===== src/rtl/pipelined_alu_core.sv =====
// Two-stage elastic ALU: stage 1 captures operands on the input handshake,
// stage 2 evaluates the opcode and holds result, flags and tag for downstream.
module pipelined_alu_core #(
  parameter int unsigned WIDTH = 32,
  parameter int unsigned TAG_W = 4,
  parameter int unsigned CNT_W = 16
) (
  input  logic             clk,
  input  logic             rst,
  input  logic             in_valid,
  output logic             in_ready,
  input  logic [3:0]       in_op,
  input  logic [WIDTH-1:0] in_a,
  input  logic [WIDTH-1:0] in_b,
  input  logic [WIDTH-1:0] in_c,
  input  logic [TAG_W-1:0] in_tag,
  output logic             out_valid,
  input  logic             out_ready,
  output logic [WIDTH-1:0] out_result,
  output logic [TAG_W-1:0] out_tag,
  output logic             out_zero,
  output logic             out_carry,
  output logic             out_err,
  output logic [CNT_W-1:0] op_count
);

  localparam int unsigned SUM_W = WIDTH + 1;

  localparam logic [3:0] OP_MUX1  = 4'd0;
  localparam logic [3:0] OP_MUX2  = 4'd1;
  localparam logic [3:0] OP_XOR   = 4'd2;
  localparam logic [3:0] OP_AND   = 4'd3;
  localparam logic [3:0] OP_OR    = 4'd4;
  localparam logic [3:0] OP_ADD1  = 4'd5;
  localparam logic [3:0] OP_PERES = 4'd6;
  localparam logic [3:0] OP_NAND  = 4'd7;
  localparam logic [3:0] OP_NOR   = 4'd8;
  localparam logic [3:0] OP_ADD   = 4'd9;
  localparam logic [3:0] OP_SUB   = 4'd10;

  logic             s1_valid_q, s1_valid_d;
  logic [3:0]       s1_op_q, s1_op_d;
  logic [WIDTH-1:0] s1_a_q, s1_a_d;
  logic [WIDTH-1:0] s1_b_q, s1_b_d;
  logic [WIDTH-1:0] s1_c_q, s1_c_d;
  logic [TAG_W-1:0] s1_tag_q, s1_tag_d;

  logic             s2_valid_q, s2_valid_d;
  logic [WIDTH-1:0] result_q, result_d;
  logic [TAG_W-1:0] tag_q, tag_d;
  logic             zero_q, zero_d;
  logic             carry_q, carry_d;
  logic             err_q, err_d;
  logic [CNT_W-1:0] cnt_q, cnt_d;

  logic             s2_adv_c;
  logic             s1_adv_c;
  logic [SUM_W-1:0] sum_c;
  logic [WIDTH-1:0] res_c;
  logic             carry_c;
  logic             err_c;

  assign s2_adv_c = ~s2_valid_q | out_ready;
  assign s1_adv_c = ~s1_valid_q | s2_adv_c;

  // Opcode evaluation on the stage-1 operands; arithmetic is one bit wider for carry.
  always_comb begin
    sum_c   = '0;
    res_c   = '0;
    carry_c = 1'b0;
    err_c   = 1'b0;
    case (s1_op_q)
      OP_MUX1:  res_c = (s1_a_q & s1_b_q) | (~s1_a_q & s1_c_q);
      OP_MUX2:  res_c = (s1_a_q & s1_c_q) | (~s1_a_q & s1_b_q);
      OP_XOR:   res_c = s1_a_q ^ s1_b_q;
      OP_AND:   res_c = s1_a_q & s1_b_q;
      OP_OR:    res_c = s1_a_q | s1_b_q;
      OP_ADD1: begin
        sum_c   = {1'b0, s1_a_q} + {1'b0, s1_b_q} + SUM_W'(1);
        res_c   = sum_c[WIDTH-1:0];
        carry_c = sum_c[WIDTH];
      end
      OP_PERES: res_c = (s1_a_q & s1_b_q) ^ s1_c_q;
      OP_NAND:  res_c = ~(s1_a_q & s1_b_q);
      OP_NOR:   res_c = ~(s1_a_q | s1_b_q);
      OP_ADD: begin
        sum_c   = {1'b0, s1_a_q} + {1'b0, s1_b_q};
        res_c   = sum_c[WIDTH-1:0];
        carry_c = sum_c[WIDTH];
      end
      OP_SUB: begin
        sum_c   = {1'b0, s1_a_q} + {1'b0, ~s1_b_q} + SUM_W'(1);
        res_c   = sum_c[WIDTH-1:0];
        carry_c = sum_c[WIDTH];
      end
      default:  err_c = 1'b1;
    endcase
  end

  // Pipeline advance: each stage loads only when its downstream slot frees up.
  always_comb begin
    s1_valid_d = s1_valid_q;
    s1_op_d    = s1_op_q;
    s1_a_d     = s1_a_q;
    s1_b_d     = s1_b_q;
    s1_c_d     = s1_c_q;
    s1_tag_d   = s1_tag_q;
    s2_valid_d = s2_valid_q;
    result_d   = result_q;
    tag_d      = tag_q;
    zero_d     = zero_q;
    carry_d    = carry_q;
    err_d      = err_q;
    cnt_d      = cnt_q;

    if (s1_adv_c) begin
      s1_valid_d = in_valid;
      if (in_valid) begin
        s1_op_d  = in_op;
        s1_a_d   = in_a;
        s1_b_d   = in_b;
        s1_c_d   = in_c;
        s1_tag_d = in_tag;
      end
    end

    if (s2_adv_c) begin
      s2_valid_d = s1_valid_q;
      if (s1_valid_q) begin
        result_d = res_c;
        tag_d    = s1_tag_q;
        zero_d   = (res_c == '0);
        carry_d  = carry_c;
        err_d    = err_c;
      end
    end

    if (s2_valid_q && out_ready) begin
      cnt_d = cnt_q + CNT_W'(1);
    end
  end

  always_ff @(posedge clk) begin
    if (rst) begin
      s1_valid_q <= 1'b0;
      s1_op_q    <= '0;
      s1_a_q     <= '0;
      s1_b_q     <= '0;
      s1_c_q     <= '0;
      s1_tag_q   <= '0;
      s2_valid_q <= 1'b0;
      result_q   <= '0;
      tag_q      <= '0;
      zero_q     <= 1'b0;
      carry_q    <= 1'b0;
      err_q      <= 1'b0;
      cnt_q      <= '0;
    end else begin
      s1_valid_q <= s1_valid_d;
      s1_op_q    <= s1_op_d;
      s1_a_q     <= s1_a_d;
      s1_b_q     <= s1_b_d;
      s1_c_q     <= s1_c_d;
      s1_tag_q   <= s1_tag_d;
      s2_valid_q <= s2_valid_d;
      result_q   <= result_d;
      tag_q      <= tag_d;
      zero_q     <= zero_d;
      carry_q    <= carry_d;
      err_q      <= err_d;
      cnt_q      <= cnt_d;
    end
  end

  assign in_ready   = s1_adv_c;
  assign out_valid  = s2_valid_q;
  assign out_result = result_q;
  assign out_tag    = tag_q;
  assign out_zero   = zero_q;
  assign out_carry  = carry_q;
  assign out_err    = err_q;
  assign op_count   = cnt_q;

endmodule

===== config.mk =====
export PLATFORM = asap7
export DESIGN_NAME = pipelined_alu_core
export DESIGN_NICKNAME = d
export VERILOG_FILES = /design/src/rtl/pipelined_alu_core.sv
export SDC_FILE = /design/constraint.sdc
export NUM_CORES = 1
export LEC_CHECK = 0
export ABC_AREA = 1
export CAP_MARGIN = 0
export CORE_MARGIN = 3
export CORE_UTILIZATION = 50
export CORNER = BC
export DETAILED_ROUTE_END_ITERATION = 6
export DONT_BUFFER_PORTS = 1
export GPL_ROUTABILITY_DRIVEN = 0
export PLACE_DENSITY_LB_ADDON = 0.05
export SLEW_MARGIN = 30
export SYNTH_ARGS = -nofsm -noshare
export SYNTH_HDL_FRONTEND = slang
export SYNTH_SLANG_ARGS = --single-unit

===== constraint.sdc =====
# times in ps, capacitances in fF
create_clock -name clk -period 375 [get_ports clk]
set_input_delay 56.25 -clock clk [delete_from_list [all_inputs] [get_ports clk]]
set_output_delay 56.25 -clock clk [all_outputs]
set_load 3 [all_outputs]

==> summary.txt, run 1 <==
Timing
  – Worst setup margin: -1.77 ps
  – Fmax: 2.65 GHz
  – Slew headroom: 62.0%
  – Crit share post-route: 100%
  – Slew @ Worst Pin: 122 ps
  – Setup violations, final: 1
  – RSZ-0062 raised after global routing: yes
  – Hold Violations, Final: 0
  – Max Clock Skew: 10.7 ps
  – Slew Limit Fails: 0
  – Crit path time final: between 300 and 400 ps
  – Fin Hold WS: around 3.6 ps

Hold path
  – Hold depth: 1
  – Hold WC Path Type: in2reg

Yosys
  – Ranking of synthesized cells by area: DFFHQNx1, NAND2x1, NOR2x1
  – Post-Syn Nets: 2,305
  – Area leader, netlist: DFFHQNx1
  – Prevailing post-synth register cell: DFFHQNx1
  – Register area share after synthesis: 19.5%
  – Share of the synthesized area in the top cell type: 19.5%
  – Async set-reset flop share out of synthesis: 0%
  – Synthesized area per cell: between 0.1 and 0.15 um^2
  – Synthesized instance count: 2,195
  – Synth unique cells: 42
  – Yosys warns: 1
  – Synthesized area: 240 um^2
  – #FFs+latches synth: 161

GRT
  – Largest net degree at the start of global routing: 61
  – Remaining global-route overflow: 0
  – First-pass GRT wire length: 10,000 um
  – Total track usage: roughly a tenth
  – Vias in the first global route: about 17,000

Clock network
  – Worst-path clk slew: 12 ps
  – Clock Path Buffers: 2
  – Worst skew pair latency: 67 ps
  – CTS tree: done
  – Total CTS buffers: 17
  – Sink Count: 161
  – Clk root buf: BUFx8
  – H-tree depth: 4

Die
  – Core Rows: 80
  – Core area: about 470 um^2
  – Area of the die: 780 um^2
  – Die extent in y: approximately 28 um
  – Ports: 165
  – Die W: 27.9 um
  – Initial Util: approximately half

Drt
  – Avg WL per Cell: 2.68 um
  – M3 routed WL: roughly 2700 um
  – # DRC: 0
  – TritonRoute pass-1 iters: 4
  – DR vias: 19,600
  – Routed M2 length: 2970 um
  – Initial DRC count: 335
  – M4 routed WL: 962 um
  – Antenna Violating Nets Remaining: 0
  – Via density: 7.68
  – Routed WL: just under 7000 um

Run status
  – Violations in the final reports: setup timing
  – Status: finished with violations

Critical path
  – CP Launch Type: flip-flop
  – Worst path arrival time: 427 ps
  – Worst Path Max Fanout: 4
  – Worst setup path class: reg2reg
  – Worst r2r path cells: 21
  – CP Capture Type: flip-flop
  – Data required, critical path: 425 ps

Cells and area
  – # diodes: 0
  – Layout area overhead: 11.9%
  – Most frequent cells in the layout: NAND2x1, INVx1, NOR2x1
  – Commonest non-fill, non-tap cell in the layout: NAND2x1
  – Share of cells above drive strength 1: 32.2%
  – Final #Nets: 2,489

Placed design
  – I/O Buffers: 0
  – DP Worst Slack: -0.327 ps
  – Final HPWL DP: between 5000 and 6000 um

Power
  – PD cells: 10,500 nW/um^2
  – Worst vdd ir: 4.93 mV
  – Total power: approximately 2.8 mW
  – Lkg Pwr: between 150 and 200 nW

Flow run
  – Max-cap viol count: 0
per-stage QoR:
step	area, um^2	std cells	setup TNS [ps]	util, %
final	269	2551	-1.77	57.0
after floorplan	240	2195	0	-
after CTS	268	2542	-7.50	56.7
after global placement	251	2405	-0.691	53.2
after detailed placement	251	2405	-0.327	53.2
after global routing	269	2551	-15.2	57.0
report_power, final:
group	switching, mW	internal [mW]	leakage (nW)
clock network	0.320	0.593	8.19
logic	0.666	0.499	148
registers	0.0541	0.699	26.0
timing repair:
action	4_1_cts	5_1_grt
pin swaps	4	11
setup buffers	1	9
endpoints found under the hold margin	107	0
gates resized for setup	1	4
gates cloned	0	0
hold buffers	105	0
setup endpoints to repair	1	3
Yosys cell counts, types with 9 or more instances:
| cell | number |
|---|---|
| NOR3x1 | 9 |
| INVx1 | 278 |
| XNOR2x2 | 10 |
| NAND2x1 | 342 |
| NOR2x2 | 16 |
| NAND3x1 | 25 |
| INVx2 | 10 |
| AO21x1 | 166 |
| OR2x2 | 11 |
| DFFHQNx1 | 161 |
| AND3x1 | 44 |
| OA211x2 | 127 |
| OA21x2 | 89 |
| OAI21x1 | 134 |
| AO221x1 | 14 |
| BUFx3 | 17 |
| NOR2x1 | 261 |
| XOR2x2 | 83 |
| AND2x2 | 69 |
| AOI21x1 | 147 |
| BUFx2 | 92 |
| NAND2x2 | 20 |
per-layer routing:
metal	track usage (%)	vias to the layer above	share of wire [%]
M1	-	7572	-
M2	26.9	10700	43
M3	17.0	1244	40
M4	4.92	113	14
M5	2.38	0	2.7
M6	0	0	0
M7	0	-	0
flip-flops by register name, summed over array words and instances (netlist names):
| signal | flops |
|---|---|
| out_err | 1 |
| s1_a_q | 32 |
| s1_b_q | 32 |
| op_count | 16 |
| s1_c_q | 32 |
| out_tag | 4 |
| s1_valid_q | 1 |
| out_zero | 1 |
| out_valid | 1 |
| out_result | 32 |
| s1_tag_q | 4 |
| s1_op_q | 4 |
| out_carry | 1 |
critical path: stages (launching register included):
cell and delay [ps]:
DFFHQNx1 46, NOR2x2 14, FAx1 19, INVx1 14, NAND2x1 17, NOR2x1 11
OAI21x1 21, NOR2x1 22, NOR2x1 15, XOR2x2 33, NOR2x2 15, NAND2x1 16
NOR2x2 11, BUFx3 17, OR2x2 17, AOI21x1 12, NAND2x1 9, NOR2x1 12
NAND3x1 9, NOR2x1 9, NAND2x1 8, AOI21x1 9
cells by family after synthesis:
kind of cell	Yosys count	share of synthesized area, %
compound gates	709	32.5
fa+ha+maj	5	0.334
simple gates	817	32.1
flops	161	19.5
buf+inv	410	9.39
xor+xnor	93	6.20
final timing paths:
kind / from / endpoint / slack, ps
setup / recovery: s1_b_q[0]$_SDFFE_PP0P_ / out_zero$_SDFFE_PP0P_ / -2
hold / removal: in_a[18] / s1_a_q[18]$_SDFFE_PP0P_ / 4
setup reg to reg: s1_b_q[0]$_SDFFE_PP0P_ / out_zero$_SDFFE_PP0P_ / -2
hold reg to reg: out_tag[0]$_SDFFE_PP0P_ / out_tag[0]$_SDFFE_PP0P_ / 36
final cells by class:
cell class                      instances  area, um^2
Fill cell                            2556         203
Tap cell                              160        4.67
Timing Repair Buffer                  284        24.1
Multi-Input combinational cell       1624         171
Inverter                              291        13.0
Clock inverter                          8        1.68
Clock buffer                           23        7.41
Sequential cell                       161        47.0
No activity file was read; power rests on OpenSTA's default activity.
==> inputs of run 2 (changes only) <==
Settings changed: SETUP_SLACK_MARGIN from default to 30.0.
==> summary.txt, run 2 (same netlist as run 1, synthesis figures left out) <==
Run status
  – Status: complete, no violations

Timing
  – Crit share post-route: 99.3% (-1.1 points)
  – Max Clock Skew: 10.7 ps (-0.0138 ps)
  – Setup violations, final: 0 (-1)
  – RSZ-0062 raised after global routing: yes
  – Fmax: 2.68 GHz (+1.1%)
  – Crit path time final: 372 ps (-4.28 ps)
  – Slew @ Worst Pin: 123 ps (+1.21 ps)
  – Hold Violations, Final: 0 (unchanged)
  – Fin Hold WS: 3.64 ps (+0.0223 ps)
  – Slew headroom: 61.6% (-0.38 points)
  – Worst setup margin: 2.51 ps (+4.28 ps)
  – Slew Limit Fails: 0 (unchanged)

Clock network
  – Clock Path Buffers: 2 (unchanged)
  – CTS tree: done
  – Worst-path clk slew: 13 ps (+2 ps)
  – Worst skew pair latency: 68 ps (about the same)
  – Clk root buf: BUFx8
  – Total CTS buffers: 17 (unchanged)
  – H-tree depth: 4 (unchanged)
  – Sink Count: 161 (unchanged)

Drt
  – # DRC: 0 (unchanged)
  – Initial DRC count: 382 (+14%)
  – Via density: 7.67 (-0.12%)
  – Antenna Violating Nets Remaining: 0 (unchanged)
  – Routed WL: 6950 um (+1.5%)
  – Avg WL per Cell: 2.68 um (about the same)
  – DR vias: 19,900 (+1.5%)
  – TritonRoute pass-1 iters: 4 (unchanged)

Critical path
  – Worst setup path class: reg2reg
  – WP buf/inv: 2 (unchanged)
  – Cells along the critical path: NAND2x1 > NOR2x2 > BUFx6f > INVx1 > OA21x2 > NOR2x1 > OR4x1 > AO21x1 > AO21x1 > AOI21x1 > NAND2x1 > NOR2x1 > NAND3x1 > NOR2x1 > NAND2x1 > AOI21x1
  – Worst path arrival time: 424 ps (-3 ps)
  – Slowest stage delay, CP: 59 ps (+13 ps)
  – Data required, critical path: 427 ps (about the same)
  – Worst Path Max Fanout: 18 (+14)
  – CP Launch Type: flip-flop
  – Cell family with most CP delay: simple AND/OR/NAND/NOR gates
  – Critical Path Slowest Stage Cell: DFFHQNx1
  – CP Capture Type: flip-flop

Cells and area
  – Layout area overhead: 13.4%
  – Share of cells above drive strength 1: 34.7% (+2.5 points)
  – Final #Nets: 2,528 (+1.6%)
  – Most frequent cells in the layout: NAND2x1, INVx1, NOR2x1
  – # diodes: 0 (unchanged)
  – Final Core Density: 57.7% (+0.77 points)
  – Commonest non-fill, non-tap cell in the layout: NAND2x1

Power
  – Clock power share: 29.8% (-2.4 points)
  – Sw Pwr: 1.10 mW (+5.7%)
  – Total power: 2.77 mW (-2.2%)
  – P_int: 1.67 mW (-6.7%)
  – Lkg Pwr: 186 nW (+1.8%)
  – Comb pwr share: 42.9% (+1.8 points)
  – Reg power frac: 27.2% (+0.6 points)
  – Worst vdd ir: 4.87 mV (-1.1%)
  – Sw Share: 39.7% (+2.9 points)
  – PD cells: 10,200 nW/um^2 (-3.5%)

Die
  – Initial Util: 50.9% (unchanged)
  – Core Rows: 80 (unchanged)
  – Area of the die: 780 um^2 (unchanged)
  – Die extent in y: 27.9 um (unchanged)
  – Ports: 165 (unchanged)
  – Core area: 472 um^2 (unchanged)
  – Die W: 27.9 um (unchanged)

GRT
  – First-pass GRT wire length: 10,000 um (about the same)
  – Vias in the first global route: 16,900 (-0.68%)
  – Total track usage: 10.5% (+0.063 points)
  – Remaining global-route overflow: 0 (unchanged)
  – Largest net degree at the start of global routing: 66 (+8.2%)

Placed design
  – I/O Buffers: 0 (unchanged)
  – Final HPWL DP: 5760 um (-0.24%)
  – DP Worst Slack: -0.802 ps (-0.475 ps)

Flow run
  – Max-cap viol count: 0 (unchanged)

Hold path
  – Hold WC Path Type: in2reg
run 2: stage by stage:
step                      TNS (ps)  std cells  instance area (um^2)
after CTS                    -1.20       2546                   269
after detailed placement    -0.802       2399                   251
after global routing         -5.81       2591                   273
after global placement           0       2399                   251
final                            0       2591                   273
after floorplan                  0       2195                   241
run 2: cell type report:
| type | instances | area (um^2) |
|---|---|---|
| clock buffers | 18 | 5.42 |
| clock inverters | 14 | 3.02 |
| fillers | 2625 | 200 |
| inverters | 291 | 13.1 |
| multi-input cells | 1624 | 172 |
| flip-flops and latches | 161 | 47.2 |
| well taps | 160 | 4.67 |
| repair buffers | 323 | 27.5 |
run 2: repair_timing:
action	CTS	global route
gates resized for setup	20	16
endpoints found under the hold margin	87	26
hold buffers	93	28
setup buffers	22	17
endpoints found under the setup margin	11	11
pin swaps	20	24
run 2: power groups by stage:
stage                     Combinational, mW  Clock (mW)  Sequential [mW]
after floorplan                       0.963           0            0.751
after global placement                 1.12           0            0.771
after detailed placement               1.12           0            0.771
after CTS                              1.16       0.836            0.754
after global routing                   1.24       0.860            0.757
final                                  1.19       0.827            0.755
run 2: layer usage:
metal | wire [um] | global-route usage, % | vias up
M5 | 130 | 1.84 | 0
M3 | 2850 | 17.5 | 1240
M2 | 2970 | 26.7 | 10900
M6 | 0 | 0 | 0
M4 | 995 | 5.31 | 77
M7 | 0 | 0 | -
M1 | - | - | 7651
run 2: worst paths after layout:
check / startpoint / end / slack [ps] / cells past startpoint
worst max-delay path: s1_op_q[3]$_SDFFE_PP0P_ / out_zero$_SDFFE_PP0P_ / 3 / 16
worst min-delay path: rst / out_result[27]$_SDFFE_PP0P_ / 4 / 2
worst min register to register: out_tag[3]$_SDFFE_PP0P_ / out_tag[3]$_SDFFE_PP0P_ / 36 / 1
worst max register to register: s1_op_q[3]$_SDFFE_PP0P_ / out_zero$_SDFFE_PP0P_ / 3 / 16
==> inputs of run 3 (changes only) <==
Settings changed: ABC_AREA 1 to default.
==> summary.txt, run 3 <==
Die
  – Initial Util: 51.3% (+0.44 points)
  – Area of the die: 744 um^2 (-4.6%)
  – Die extent in y: 27.3 um (-2.3%)
  – Core Rows: 77 (-3.8%)
  – Die W: 27.3 um (-2.3%)
  – Ports: 165 (unchanged)
  – Core area: 441 um^2 (-6.6%)

Critical path
  – CP startpoint: s1_b_q[0]$_SDFFE_PP0P_
  – Critical Path Slowest Stage Cell: DFFHQNx1
  – WP buf/inv: 1 (-1)
  – CP Capture Type: flip-flop
  – Crit path top cell by count: AO21x1
  – Worst setup path class: reg2reg
  – Worst Path Max Fanout: 6 (-12)
  – CP Launch Type: flip-flop
  – Cell family with most CP delay: simple AND/OR/NAND/NOR gates
  – Slowest stage delay, CP: 47 ps (-12 ps)
  – Cells along the critical path: NOR2x2 > FAx1 > OAI21x1 > AOI221x1 > OR4x1 > AO21x1 > AOI211x1 > AND5x2 > AND4x2 > BUFx6f > AO21x1 > AO21x1 > OA211x2 > AND5x1 > AND5x1 > AO33x2
  – Worst path arrival time: 493 ps (+69 ps)
  – R2r startpoint: s1_b_q[0]$_SDFFE_PP0P_
  – Data required, critical path: 435 ps (+9 ps)

Yosys
  – Area leader, netlist: DFFHQNx1
  – #FFs+latches synth: 161 (unchanged)
  – Share of the synthesized area in the top cell type: 20.7% (+1.2 points)
  – Synth unique cells: 52 (+24%)
  – Prevailing post-synth register cell: DFFHQNx1
  – Register area share after synthesis: 20.7% (+1.2 points)
  – Ranking of synthesized cells by area: DFFHQNx1, OA211x2, AO21x1
  – Top-count cell post-synth: OA211x2
  – Synthesized area: 226 um^2 (-5.8%)
  – Post-Syn Nets: 2,031 (-12%)
  – Async set-reset flop share out of synthesis: 0% (unchanged)
  – Synthesized instance count: 1,921 (-12%)
  – Commonest cells in the netlist: OA211x2, AO21x1, DFFHQNx1
  – Synthesized area per cell: 0.118 um^2 (+7.6%)
  – Yosys warns: 1 (unchanged)

Hold path
  – Hold WC Path Type: in2reg
  – HP Start: in_c[24]

Placed design
  – Final HPWL DP: 5750 um (about the same)
  – Placed cells: 2,289 (-4.6%)
  – I/O Buffers: 0 (unchanged)
  – Post-DP Area: 254 um^2 (+1.2%)

Drt
  – Routed M2 length: 2510 um (-15%)
  – DR vias: 21,200 (+6.8%)
  – Initial DRC count: 631 (+65%)
  – Antenna Violating Nets Remaining: 0 (unchanged)
  – Routed WL: 7370 um (+6.1%)
  – Avg WL per Cell: 2.89 um (+7.9%)
  – M3 routed WL: 3670 um (+29%)
  – Via density: 8.33 (+8.6%)
  – TritonRoute pass-1 iters: 4 (unchanged)
  – M4 routed WL: 851 um (-14%)
  – # DRC: 0 (unchanged)

Cells and area
  – # fillers: 2,448 (-6.7%)
  – Share of cells above drive strength 1: 52.5% (+18 points)
  – Commonest non-fill, non-tap cell in the layout: BUFx3
  – Most frequent cells in the layout: BUFx3, BUFx2, OA211x2
  – Final Core Density: 62.9% (+5.1 points)
  – # diodes: 0 (unchanged)
  – Post-route insts no fill: 2,548 (-1.7%)
  – Reg area: 47.0 um^2 (-0.46%)
  – Layout area overhead: 22.5%
  – Design Area, Final: 277 um^2 (+1.7%)
  – Area of the multi-input gates: 160 um^2 (-6.6%)
  – Final #Nets: 2,491 (-1.5%)

Timing
  – Slew Limit Fails: 0 (unchanged)
  – Slew @ Worst Pin: 253 ps (+130 ps)
  – Max Clock Skew: 8.92 ps (-1.78 ps)
  – Setup violations, final: 17 (+17)
  – Slew headroom: 20.9% (-41 points)
  – Worst setup margin: -58.2 ps (-60.7 ps)
  – Fin Hold WS: 6.61 ps (+2.97 ps)
  – RSZ-0062 raised after global routing: yes
  – Fmax: 2.31 GHz (-14%)
  – Crit path time final: 433 ps (+60.7 ps)
  – Crit share post-route: 116% (+16 points)
  – Hold Violations, Final: 0 (unchanged)

Power
  – Lkg Pwr: 198 nW (+6.5%)
  – Total power: 2.73 mW (-1.6%)
  – PD cells: 9830 nW/um^2 (-3.3%)
  – Worst vdd ir: 5.87 mV (+21%)

GRT
  – Largest net degree at the start of global routing: 150 (+130%)
  – First-pass GRT wire length: 10,600 um (+5.5%)
  – Vias in the first global route: 18,300 (+8.3%)
  – Total track usage: 11.4% (+0.97 points)
  – Remaining global-route overflow: 0 (unchanged)

Run status
  – Violations in the final reports: setup timing
  – Status: finished with violations

Clock network
  – Clk root buf: BUFx4
  – Clock Path Buffers: 2 (unchanged)
  – CTS tree: done
  – Sink Count: 161 (unchanged)
  – Worst-path clk slew: 14 ps (about the same)
  – H-tree depth: 4 (unchanged)
  – Total CTS buffers: 17 (unchanged)
  – Worst skew pair latency: 74 ps (+6 ps)

Flow run
  – Max-cap viol count: 0 (unchanged)
## run 3: cells by family after synthesis
logic type	synth area share, %
AO/OA/AOI/OAI	35.8
AND/OR/NAND/NOR	22.7
buffers and inverters	8.75
flip-flops	20.7
XOR/XNOR	9.15
adder cells (fa/ha/maj)	2.79
## run 3: where the power goes
part | switching, mW | leakage, nW | internal, mW
sequential | 0.0436 | 26.0 | 0.697
combinational | 0.608 | 166 | 0.714
clock | 0.303 | 5.28 | 0.360
## run 3: what timing repair did
item,in CTS,in global routing
gates resized for setup,13,2
setup endpoints to repair,22,24
setup buffers,9,9
hold buffers,133,76
pin swaps,30,18
endpoints found under the hold margin,117,76
## run 3: worst paths after layout
kind	slack [ps]	cells after the start	endpoint
hold reg to reg	48	2	op_count[4]$_SDFFE_PP0P_
setup reg to reg	-58	16	out_zero$_SDFFE_PP0P_
setup / recovery	-58	16	out_zero$_SDFFE_PP0P_
hold / removal	7	2	s1_c_q[24]$_SDFFE_PP0P_
## run 3: metrics by stage
| step | setup WS [ps] | TNS (ps) |
|---|---|---|
| 2_1_floorplan | -71.8 | -396 |
| 3_3_place_gp | -59.8 | -429 |
| 3_5_place_dp | -64.9 | -482 |
| 4_1_cts | -57.2 | -473 |
| 5_1_grt | -66.0 | -670 |
| 6_report | -58.2 | -518 |
## run 3: worst register-to-register path: cells and delay by family (launching register included)
family / cells / stage delay [ps]
adders and majority gates: 1 / 22
DFF: 1 / 47
and+or+nand+nor: 6 / 180
buffers and inverters: 1 / 18
AOI/OAI and AO/OA: 8 / 157
## run 3: cell type report
class,count,share of cell area [%]
sequential,161,16.9
tap,154,1.62
multi-input combinational,1436,57.8
inverter,156,2.48
timing repair buffer,609,18.9
clock buffer,20,1.57
clock inverter,12,0.699
## run 3: per-layer routing
layer  part of all wire (%)  track usage [%]
M2                       34             24.4
M3                       50             23.7
M6                    0.014                0
M7                        0           0.0151
M4                       12             3.47
M5                      4.5             3.78
